===== src/rtl/risc_z_pkg.sv =====
// Shared RISC-Z core definitions: datapath widths, reset fetch address, fetch FSM states.
// Latency: n/a (declarations only).
// Backpressure: n/a.
package risc_z_pkg;

    localparam int ADDR_W = 16;
    localparam int DATA_W = 16;

    localparam logic [ADDR_W-1:0] RESET_PC = 16'h0000;

    // IDLE : nothing outstanding, buffer empty
    // FETCH: read request in flight, its data will be kept
    // DRAIN: read request in flight, its data will be thrown away
    // FULL : instruction buffer holds a word for decode
    typedef enum logic [1:0] {
        IDLE  = 2'd0,
        FETCH = 2'd1,
        DRAIN = 2'd2,
        FULL  = 2'd3
    } fetch_state_t;

endpackage


===== src/rtl/instr_fetch.sv =====
// Instruction fetch: owns the fetch address, reads imem via req/ack, buffers one word for decode.
// Latency: request to ir_valid is ack latency + 1 cycle; at best one instruction every 2 cycles.
// Backpressure: ir_ready=0 holds the word in the buffer and stops new requests; enable=0 only blocks new requests.
//
// Ports:
//   clk, reset                  clock, synchronous active-high reset
//   enable                      global run; gates issuing of new memory requests
//   mem_req/mem_addr            instruction memory request, held stable until mem_ack
//   mem_ack/mem_rdata           memory completion and read data
//   ir_valid/ir/ir_pc/ir_ready  single-entry buffer towards decode
//   redirect/redirect_pc        taken branch/jump, one-cycle pulse
//   pc_en/pc_next               load pulse and value for the architectural PC register
module instr_fetch #(
    parameter int                ADDR_W   = risc_z_pkg::ADDR_W,
    parameter int                DATA_W   = risc_z_pkg::DATA_W,
    parameter logic [ADDR_W-1:0] RESET_PC = risc_z_pkg::RESET_PC
) (
    input  logic              clk,
    input  logic              reset,
    input  logic              enable,
    output logic              mem_req,
    output logic [ADDR_W-1:0] mem_addr,
    input  logic              mem_ack,
    input  logic [DATA_W-1:0] mem_rdata,
    output logic              ir_valid,
    output logic [DATA_W-1:0] ir,
    output logic [ADDR_W-1:0] ir_pc,
    input  logic              ir_ready,
    input  logic              redirect,
    input  logic [ADDR_W-1:0] redirect_pc,
    output logic              pc_en,
    output logic [ADDR_W-1:0] pc_next
);

    import risc_z_pkg::*;

    localparam logic [ADDR_W-1:0] ADDR_ONE = {{(ADDR_W-1){1'b0}}, 1'b1};

    fetch_state_t      state, state_nxt;
    logic [ADDR_W-1:0] fetch_addr, fetch_addr_nxt;
    logic              mem_req_nxt;
    logic [ADDR_W-1:0] mem_addr_nxt;
    logic              ir_valid_nxt;
    logic [DATA_W-1:0] ir_nxt;
    logic [ADDR_W-1:0] ir_pc_nxt;
    logic              pc_en_nxt;
    logic [ADDR_W-1:0] pc_next_nxt;

    // Sequential address after the word currently being fetched; wraps at 2^ADDR_W.
    logic [ADDR_W-1:0] seq_addr;
    assign seq_addr = mem_addr + ADDR_ONE;

    always_ff @(posedge clk) begin
        if (reset) begin
            state      <= IDLE;
            fetch_addr <= RESET_PC;
            mem_req    <= 1'b0;
            mem_addr   <= RESET_PC;
            ir_valid   <= 1'b0;
            ir         <= '0;
            ir_pc      <= '0;
            pc_en      <= 1'b0;
            pc_next    <= RESET_PC;
        end else begin
            state      <= state_nxt;
            fetch_addr <= fetch_addr_nxt;
            mem_req    <= mem_req_nxt;
            mem_addr   <= mem_addr_nxt;
            ir_valid   <= ir_valid_nxt;
            ir         <= ir_nxt;
            ir_pc      <= ir_pc_nxt;
            pc_en      <= pc_en_nxt;
            pc_next    <= pc_next_nxt;
        end
    end

    always_comb begin
        state_nxt      = state;
        fetch_addr_nxt = fetch_addr;
        mem_req_nxt    = mem_req;
        mem_addr_nxt   = mem_addr;
        ir_valid_nxt   = ir_valid;
        ir_nxt         = ir;
        ir_pc_nxt      = ir_pc;
        pc_en_nxt      = 1'b0;
        pc_next_nxt    = pc_next;

        case (state)
            IDLE: begin
                // A stray mem_ack here (e.g. left over from before reset) is ignored.
                if (enable) begin
                    mem_req_nxt  = 1'b1;
                    mem_addr_nxt = fetch_addr;
                    state_nxt    = FETCH;
                end
            end

            FETCH: begin
                if (mem_ack) begin
                    ir_nxt         = mem_rdata;
                    ir_pc_nxt      = mem_addr;
                    ir_valid_nxt   = 1'b1;
                    mem_req_nxt    = 1'b0;
                    fetch_addr_nxt = seq_addr;
                    pc_next_nxt    = seq_addr;
                    pc_en_nxt      = 1'b1;
                    state_nxt      = FULL;
                end
            end

            FULL: begin
                if (ir_ready) begin
                    ir_valid_nxt = 1'b0;
                    if (enable) begin
                        // Back-to-back: next request goes out on the same edge the word is taken.
                        mem_req_nxt  = 1'b1;
                        mem_addr_nxt = fetch_addr;
                        state_nxt    = FETCH;
                    end else begin
                        state_nxt = IDLE;
                    end
                end
            end

            DRAIN: begin
                // Data of the abandoned request is dropped; fetch resumes at the redirect target.
                if (mem_ack) begin
                    if (enable) begin
                        mem_req_nxt  = 1'b1;
                        mem_addr_nxt = fetch_addr;
                        state_nxt    = FETCH;
                    end else begin
                        mem_req_nxt = 1'b0;
                        state_nxt   = IDLE;
                    end
                end
            end

            default: begin
                state_nxt   = IDLE;
                mem_req_nxt = 1'b0;
            end
        endcase

        // Redirect overrides everything above. A memory request already on the bus is
        // never withdrawn: it is allowed to complete in DRAIN and its data discarded.
        if (redirect) begin
            fetch_addr_nxt = redirect_pc;
            pc_next_nxt    = redirect_pc;
            pc_en_nxt      = 1'b1;
            ir_valid_nxt   = 1'b0;
            ir_nxt         = ir;
            ir_pc_nxt      = ir_pc;

            case (state)
                FETCH, DRAIN: begin
                    if (mem_ack) begin
                        if (state == DRAIN && enable) begin
                            mem_req_nxt  = 1'b1;
                            mem_addr_nxt = redirect_pc;
                            state_nxt    = FETCH;
                        end else begin
                            mem_req_nxt  = 1'b0;
                            mem_addr_nxt = mem_addr;
                            state_nxt    = IDLE;
                        end
                    end else begin
                        mem_req_nxt  = 1'b1;
                        mem_addr_nxt = mem_addr;
                        state_nxt    = DRAIN;
                    end
                end
                default: begin
                    mem_req_nxt  = 1'b0;
                    mem_addr_nxt = mem_addr;
                    state_nxt    = IDLE;
                end
            endcase
        end
    end

endmodule


===== config.mk =====
export PLATFORM = asap7
export DESIGN_NAME = instr_fetch
export DESIGN_NICKNAME = d
export VERILOG_FILES = /design/src/rtl/risc_z_pkg.sv /design/src/rtl/instr_fetch.sv
export SDC_FILE = /design/constraint.sdc
export NUM_CORES = 1
export LEC_CHECK = 0
export ABC_AREA = 0
export BUFFER_PORTS_ARGS = -buffer_cell BUFx2_ASAP7_75t_R
export CAP_MARGIN = 20
export CORE_MARGIN = 1
export CORE_UTILIZATION = 49
export CORNER = TC
export DETAILED_ROUTE_END_ITERATION = 7
export PLACE_DENSITY_LB_ADDON = 0.12
export SYNTH_ARGS = -nofsm -noshare
export SYNTH_HDL_FRONTEND = slang
export SYNTH_SLANG_ARGS = --single-unit

===== constraint.sdc =====
# times in ps, capacitances in fF
create_clock -name clk -period 220 [get_ports clk]
set_input_delay 44 -clock clk [delete_from_list [all_inputs] [get_ports clk]]
set_output_delay 44 -clock clk [all_outputs]
set_load 1 [all_outputs]

==> results of run 1 <==
[cells by family after synthesis]
kind of cell    Yosys count  synth area share
simple gates            119             0.211
buf+inv                 105             0.111
xor+xnor                  6            0.0183
flops                    69             0.378
compound gates          118             0.283
[Yosys cell counts]
cell type	instances
OA21x2	25
AO221x1	4
INVx2	1
NAND3x2	1
AND2x2	4
AND3x1	10
AOI211x1	16
NOR3x1	1
AO22x2	1
BUFx6f	3
OA211x2	34
INVx1	71
AO211x2	2
AO22x1	1
OR4x1	6
BUFx2	22
INVx4	1
OA221x2	2
OR3x1	12
DFFHQNx1	69
OR2x2	19
OAI21x1	12
OR5x1	3
OA31x2	1
BUFx3	7
AO31x2	2
AO21x1	8
AND4x1	21
XNOR2x1	1
NOR2x1	5
NAND2x1	35
AOI21x1	5
XNOR2x2	4
AND5x1	2
XOR2x2	1
AO32x1	5
[metrics by stage]
step	total power (W)	setup TNS [ps]	worst slack, ps	instances	hold slack (ps)
floorplan	0.000535	-352	-17.7	417	53.2
global placement	0.000600	-916	-19.5	633	65.9
detailed placement	0.000602	-1018	-24.3	633	67.6
CTS	0.000845	-930	-22.8	675	4.78
global route	0.000887	-1508	-29.1	697	0.979
finish	0.000861	-1098	-28.2	697	6.27
[worst max-delay path, cell delays in order, from the launching register on]
cell,delay (ps)
DFFHQNx1,62
BUFx3,26
OR5x1,51
OR3x1,41
OA211x2,35
AO221x1,31
[layout make-up]
class | instances | area, µm² | share of cell area
Multi-Input combinational cell | 244 | 27.8 | 0.372
Sequential cell | 69 | 20.1 | 0.270
Timing Repair Buffer | 219 | 19.4 | 0.260
Inverter | 73 | 3.57 | 0.0479
Tap cell | 76 | 2.22 | 0.0297
Clock buffer | 12 | 1.14 | 0.0152
Clock inverter | 4 | 0.350 | 0.00469
[sequential cells by signal, summed over array words and instances, names as in the netlist]
register,count
fetch_addr,16
ir,16
ir_pc,16
ir_valid,1
mem_addr,16
mem_req,1
pc_en,1
state,2
[layer usage]
metal  vias to the layer above  routed length (µm)  part of all wire  track usage
M4                          61                 159              0.12       0.0284
M1                        1838                   -                 -            -
M2                        2529                 480              0.36        0.231
M6                           0                   2            0.0015            0
M3                         328                 650              0.48        0.211
M5                           2                  51             0.038       0.0378
M7                           -                   0                 0            0
[power breakdown]
part | switching [W] | total (W) | internal (W)
combinational | 0.0000991 | 0.000220 | 0.000121
sequential | 0.0000123 | 0.000405 | 0.000393
clock | 0.000143 | 0.000235 | 0.0000928
[how the worst max path moves through the flow]
| stage | depth (start not counted) | slack, ps | end | from |
|---|---|---|---|---|
| 2_1_floorplan | 5 | -18 | fetch_addr[10] | mem_addr[0] |
| 3_3_place_gp | 5 | -19 | mem_addr[3] | state[1] |
| 3_5_place_dp | 5 | -24 | mem_addr[9] | state[1] |
| 4_1_cts | 5 | -23 | fetch_addr[14] | mem_addr[3] |
| 5_1_grt | 6 | -29 | fetch_addr[6] | mem_addr[3] |
| 6_report | 5 | -28 | fetch_addr[14] | mem_addr[3] |
[repair_timing]
| action | 4_1_cts | 5_1_grt |
|---|---|---|
| gates resized for setup | 42 | 18 |
| hold buffers | 0 | 0 |
| gates cloned | 2 | 2 |
| endpoints found under the setup margin | 78 | 90 |
| setup buffers | 25 | 21 |
| pin swaps | 18 | 24 |
==> out/results.ini, run 1 <==
[outcome]
run_status = complete, but fails checks
violations = setup timing

[sta]
finalCriticalPeriod_ps = 248
finalMaxSlewViolations = 0
finalSetupViolations = 71
skew_ps = 6.83
finalHoldViolations = 0
fmax_mhz = 4030
rsz0062_at_grt = true
slew-limit-headroom = 0.715
min_period_over_period = 1.13
layout_setup_ws_ps = -28.2
worst_slew_pin_slew_ps = 91.3

[place]
gp_congestion = 0.566
placed_cell_area_um2 = 67.1
hpwlAfterDp_um = 941
numPortBuffers = 104

[finish]
final_cell_mix = BUFx3, BUFx2, DFFHQNx1
antennaDiodeCount = 0
drive_gt1_frac = 0.576
n_fill_cell = 580
finish.utilization = 0.701
final_common_cell = BUFx3
synthToLayoutAreaGrowth_pct = 40.0
final_area_um2 = 74.6
fin_nets = 654

[setup_path]
crit_path_start_kind = register
crit-reg2reg-capture = fetch_addr[14]
cp_max_fo = 3
r2r_slack_ps = -28
cp_data_arrival_time_ps = 313
critPathKind = register to register
worst_setup_path_end_kind = register
critPathRequiredTime_ps = 284
reg2reg_depth = 5
timing.rr.start = mem_addr[3]

[yosys]
seq_area_frac_synth = 0.378
avgSynthCellArea_um2 = 0.128
syn_inst = 417
synthTopCellsByArea = DFFHQNx1, OA211x2, INVx1, NAND2x1, AOI211x1
synth.distinct_cells = 36
synth.largest_area_cell = DFFHQNx1
yosys_warnings = 1
ys_seq_elements = 69
synth_nets = 455
syn-cell-area_um2 = 53.3
synth_top_area_share = 0.378

[clock_tree]
numCtsBuffers = 9
clock_sinks = 69
clk_pin_slew_ps = 38
htree_levels = 3
cts_tree = done
clk_latency_ps = 65
root_buffer = BUFx2
clock_path_buffers = 2

[floorplanning]
die_h_um = 12.4
core_area_um2 = 106
start_util = 0.501
num_io_pins = 105
dieArea_um2 = 154
die_w_um = 12.4
num_rows = 38

[pwr]
power-per-cell-area_mw_per_mm2 = 11500
vdd_drop_max_uv = 4880
p_leak_nw = 79.0

[drt]
wirelength_um = 1340
via_count = 4758
drc = 0
first_pass_iters = 4
drtIter0Drc = 141
drtAntennaViolNets = 0
wire_per_inst_um = 1.93
viasPerCell = 6.83

[grt]
grt_pass1_vias = 4395
grtUsageTotal = 0.104
grt_remaining_overflow = 0
grt_max_degree = 28
grt_first_pass_wirelength_um = 2060

[min_path]
hold_path_depth = 2
hold-path-endpoint = fetch_addr[2]
worstHoldPathType = input port to register
min_from = redirect_pc[2]

[job]
max-cap-violations = 0

Note: power is estimated with default switching activity, not from simulation.
==> run 2: changes to the inputs <==
PLACE_DENSITY_LB_ADDON = 0.1   (was 0.12)
==> run 2 against run 1 <==
Compared with the run above: the run still ends with setup timing unresolved; critical path depth stayed put; die area unchanged; count of clock-buffer cells in the layout is 3 higher; combinational power increased by 6%; utilization grew 3.0 points; routed wire length is 4.2% higher; register-to-register slack gained 4 ps; largest cell class unchanged.
==> out/results.ini, run 2 (synthesized netlist as in run 1, its figures left out) <==
[drt]
wirelength_um = 1400
m2_length_um = 498
first_pass_iters = 3
wl_m3_um = 678
drtAntennaViolNets = 0
viasPerCell = 6.75
via_count = 4734
dr.max_layer_used = M5
wl_m4_um = 162
drtIter0Drc = 81
drc = 0
wire_per_inst_um = 2.00

[setup_path]
cp_slowest_cell = DFFHQNx1
cp.buffers_inverters = 1
cpPeakStageDelay_ps = 60
path_delay_family = simple AND/OR/NAND/NOR gates
cp_data_arrival_time_ps = 308
critPathKind = register to register
cp_max_fo = 3
reg2reg_depth = 5
crit_path_start_kind = register
timing.rr.start = mem_addr[9]
crit_chain = BUFx3 -> OR4x1 -> OR5x1 -> OR3x1 -> AO32x1
crit-reg2reg-capture = fetch_addr[15]
worst_setup_path_end_kind = register
critPathRequiredTime_ps = 284
r2r_slack_ps = -25

[floorplanning]
num_rows = 38
start_util = 0.501
num_io_pins = 105
dieArea_um2 = 154
core_area_um2 = 106
die_w_um = 12.4
die_h_um = 12.4

[place]
dp.cells = 629
hpwlAfterDp_um = 905
gp_congestion = 0.544
placed_cell_area_um2 = 66.8
numPortBuffers = 104

[clock_tree]
root_buffer = BUFx2
numCtsBuffers = 9
clk_latency_ps = 65
htree_levels = 3
clock_path_buffers = 2
clk_pin_slew_ps = 35
cts_tree = done
clock_sinks = 69

[pwr]
clkPwrFrac = 0.329
seqPwrFrac = 0.426
pwr-share-comb = 0.244
switchingPower_w = 0.000250
vdd_drop_max_uv = 5100
p_leak_nw = 86.2
internal-power_w = 0.000705
power-per-cell-area_mw_per_mm2 = 12300
swShare = 0.262

[outcome]
run_status = complete, but fails checks
violations = setup timing

[sta]
worst_slew_pin_slew_ps = 92.8
finalHoldViolations = 0
finalSetupViolations = 72
fmax_mhz = 4090
finalCriticalPeriod_ps = 245
final.setup.tns_ps = -1064
rsz0062_at_grt = true
layout_setup_ws_ps = -24.5
min_period_over_period = 1.11
finalMaxSlewViolations = 0
skew_ps = 6.55
slew-limit-headroom = 0.710

[finish]
final_cell_mix = BUFx2, BUFx3, DFFHQNx1
fin_nets = 659
n_fill_cell = 548
antennaDiodeCount = 0
final_area_um2 = 77.8
synthToLayoutAreaGrowth_pct = 46.0
stdcell_count = 701
drive_gt1_frac = 0.594
final_common_cell = BUFx2
finish.utilization = 0.732

[min_path]
hold-path-endpoint = fetch_addr[2]
min_from = redirect_pc[2]
hold_path_depth = 2
worstHoldPathType = input port to register

[grt]
grt_first_pass_wirelength_um = 2150
grt_remaining_overflow = 0
grt_pass1_vias = 4493
grt_max_degree = 52
grtUsageTotal = 0.109

[job]
max-cap-violations = 0

==> run 2: worst max-delay path by stage <==
stage	start	end	slack, ps	depth (start not counted)
final	mem_addr[9]	fetch_addr[15]	-25	5
after global routing	state[0]	fetch_addr[8]	-26	5
after CTS	mem_addr[0]	fetch_addr[8]	-20	6
after floorplan	mem_addr[0]	fetch_addr[10]	-18	5
after global placement	state[1]	mem_addr[14]	-18	5
after detailed placement	state[1]	mem_addr[11]	-21	5
==> run 2: per-layer routing <==
metal,global-route usage,vias up
M7,0,-
M6,0,0
M1,-,1847
M3,0.225,350
M5,0.0338,0
M4,0.0345,68
M2,0.237,2469
==> run 2: power groups by stage <==
stage | clock network [W] | registers [W] | logic [W]
2_1_floorplan | 0 | 0.000427 | 0.000108
3_3_place_gp | 0 | 0.000423 | 0.000178
3_5_place_dp | 0 | 0.000423 | 0.000180
4_1_cts | 0.000316 | 0.000406 | 0.000222
5_1_grt | 0.000326 | 0.000408 | 0.000243
6_report | 0.000314 | 0.000407 | 0.000233
==> run 2: through the flow <==
stage / setup WS [ps] / power (W) / hold slack [ps]
floorplan: -17.7 / 0.000535 / 53.2
global placement: -18.2 / 0.000602 / 66.2
detailed placement: -20.7 / 0.000603 / 66.9
CTS: -20.1 / 0.000944 / 6.60
global route: -26.1 / 0.000977 / 4.43
finish: -24.5 / 0.000955 / 7.22
==> run 2: layout make-up <==
type | instances | area (µm²) | share of cell area
tap | 76 | 2.22 | 0.0285
inverter | 73 | 3.66 | 0.0470
multi-input combinational | 244 | 28.4 | 0.365
timing repair buffer | 224 | 21.3 | 0.274
sequential | 69 | 20.1 | 0.259
clock buffer | 15 | 2.13 | 0.0274
==> run 2: repair_timing <==
| item | CTS | global route |
|---|---|---|
| hold buffers | 1 | 0 |
| cloned | 11 | 0 |
| setup buffers | 36 | 11 |
| pin swaps | 30 | 25 |
| setup endpoints to repair | 80 | 82 |
| resized for setup | 87 | 21 |
| hold endpoints to repair | 1 | 0 |
==> run 3: changes to the inputs <==
CAP_MARGIN = 30   (was 20)
CORE_MARGIN = 1.2   (was 1)
SLEW_MARGIN = 20   (was unset)
==> run 3 against run 2 <==
Compared with the run above: the flow still finishes with violations (setup timing); via count about the same; sequential power about the same; sequential cell count unchanged; register-to-register slack worse by 3 ps; clock skew up 0.41 ps; combinational power about the same; first-iteration DRC count up 41%.
==> out/results.ini, run 3 (synthesized netlist as in run 1, its figures left out) <==
[job]
max-cap-violations = 0

[sta]
min_period_over_period = 1.12
layout_setup_ws_ps = -27.1
skew_ps = 6.97
finalMaxSlewViolations = 0
finalCriticalPeriod_ps = 247
finalSetupViolations = 74
worst_slew_pin_slew_ps = 88.7
finalHoldViolations = 0
hold_slack_ps = 7.82
slew-limit-headroom = 0.723
fmax_mhz = 4050
rsz0062_at_grt = true

[setup_path]
reg2reg_depth = 5
path_delay_family = simple AND/OR/NAND/NOR gates
crit-reg2reg-capture = fetch_addr[6]
worst_setup_path_end_kind = register
crit_chain = INVx4 -> OR4x2 -> BUFx3 -> OR3x1 -> AOI21x1
cp.buffers_inverters = 2
cp_data_arrival_time_ps = 297
cp_slowest_cell = DFFHQNx1
timing.rr.start = state[1]
cpPeakStageDelay_ps = 76
critPathRequiredTime_ps = 270
cp_max_fo = 7
r2r_slack_ps = -27
critPathKind = register to register
crit_path_start_kind = register

[floorplanning]
die_w_um = 12.8
dieArea_um2 = 165
start_util = 0.501
num_rows = 38
die_h_um = 12.8
core_area_um2 = 106
num_io_pins = 105

[drt]
m2_length_um = 519
drc = 0
via_count = 4738
drtIter0Drc = 114
first_pass_iters = 4
wl_m3_um = 660
viasPerCell = 6.73
wl_m4_um = 136
wirelength_um = 1370
drtAntennaViolNets = 0
wire_per_inst_um = 1.94

[finish]
final_common_cell = BUFx3
n_fill_cell = 570
antennaDiodeCount = 0
final_cell_mix = BUFx3, BUFx2, DFFHQNx1
seq_area_um2 = 20.1
fin_nets = 661
drive_gt1_frac = 0.586
multi_input_area_um2 = 28.0
synthToLayoutAreaGrowth_pct = 43.7
stdcell_count = 704

[min_path]
worstHoldPathType = input port to register
min_from = redirect_pc[5]
hold-path-endpoint = fetch_addr[5]
hold_path_depth = 2

[pwr]
vdd_drop_max_uv = 5790
switchingPower_w = 0.000266
swShare = 0.294
power-per-cell-area_mw_per_mm2 = 11800
seqPwrFrac = 0.447
p_leak_nw = 83.5
internal-power_w = 0.000638
clkPwrFrac = 0.298
pwr-share-comb = 0.254

[place]
gp_congestion = 0.555
numPortBuffers = 104
pre_cts_ws_ps = -25.0
hpwlAfterDp_um = 917
dp.cells = 628

[clock_tree]
root_buffer = BUFx2
clk_latency_ps = 68
cts_tree = done
clock_sinks = 69
clock_path_buffers = 2
numCtsBuffers = 9
clk_pin_slew_ps = 42
htree_levels = 3

[grt]
grtUsageTotal = 0.0976
grt_max_degree = 52
grt_remaining_overflow = 0
grt_first_pass_wirelength_um = 2060
grt_pass1_vias = 4219

[outcome]
run_status = complete, but fails checks
violations = setup timing

run 3: metrics by stage:
| stage | setup TNS [ps] | power, W | cell area [µm²] | utilization |
|---|---|---|---|---|
| floorplan | -352 | 0.000535 | 53.7 | - |
| global placement | -993 | 0.000600 | 66.6 | 0.626 |
| detailed placement | -1120 | 0.000601 | 66.6 | 0.626 |
| CTS | -1110 | 0.000885 | 73.2 | 0.688 |
| global route | -1794 | 0.000928 | 76.6 | 0.720 |
| finish | -1427 | 0.000905 | 76.6 | 0.720 |
run 3: timing repair:
item / CTS / global route
cloned: 8 / 0
pin swaps: 26 / 18
setup endpoints to repair: 77 / 88
setup buffers: 28 / 25
gates resized for setup: 63 / 32
hold buffers: 0 / 1
hold endpoints to repair: 0 / 1
run 3: worst max-delay path by stage:
stage	slack [ps]	depth (start not counted)	from	endpoint
finish	-27	5	state[1]	fetch_addr[6]
global route	-31	6	mem_addr[2]	fetch_addr[6]
CTS	-23	6	mem_addr[0]	fetch_addr[6]
detailed placement	-25	5	state[1]	ir[15]
global placement	-23	5	state[1]	mem_addr[7]
floorplan	-18	5	mem_addr[0]	fetch_addr[10]
run 3: power by group through the flow:
stage          combinational (W)  sequential (W)  clock, W
3_3_place_gp            0.000177        0.000423         0
6_report                0.000230        0.000405  0.000270
2_1_floorplan           0.000108        0.000427         0
4_1_cts                 0.000210        0.000405  0.000270
3_5_place_dp            0.000178        0.000423         0
5_1_grt                 0.000239        0.000406  0.000283
run 3: per-layer routing:
| metal | share of wire | track usage | up-vias |
|---|---|---|---|
| M1 | - | - | 1848 |
| M2 | 0.38 | 0.223 | 2512 |
| M3 | 0.48 | 0.192 | 305 |
| M4 | 0.099 | 0.0261 | 68 |
| M5 | 0.037 | 0.0342 | 3 |
| M6 | 0 | 0 | 2 |
| M7 | 0 | 0 | - |
run 3: area by class of cell:
cell class | instances | area share
multi-input combinational | 243 | 0.365
sequential | 69 | 0.263
timing repair buffer | 227 | 0.273
clock buffer | 11 | 0.0169
inverter | 73 | 0.0478
tap | 76 | 0.0289
clock inverter | 5 | 0.00609
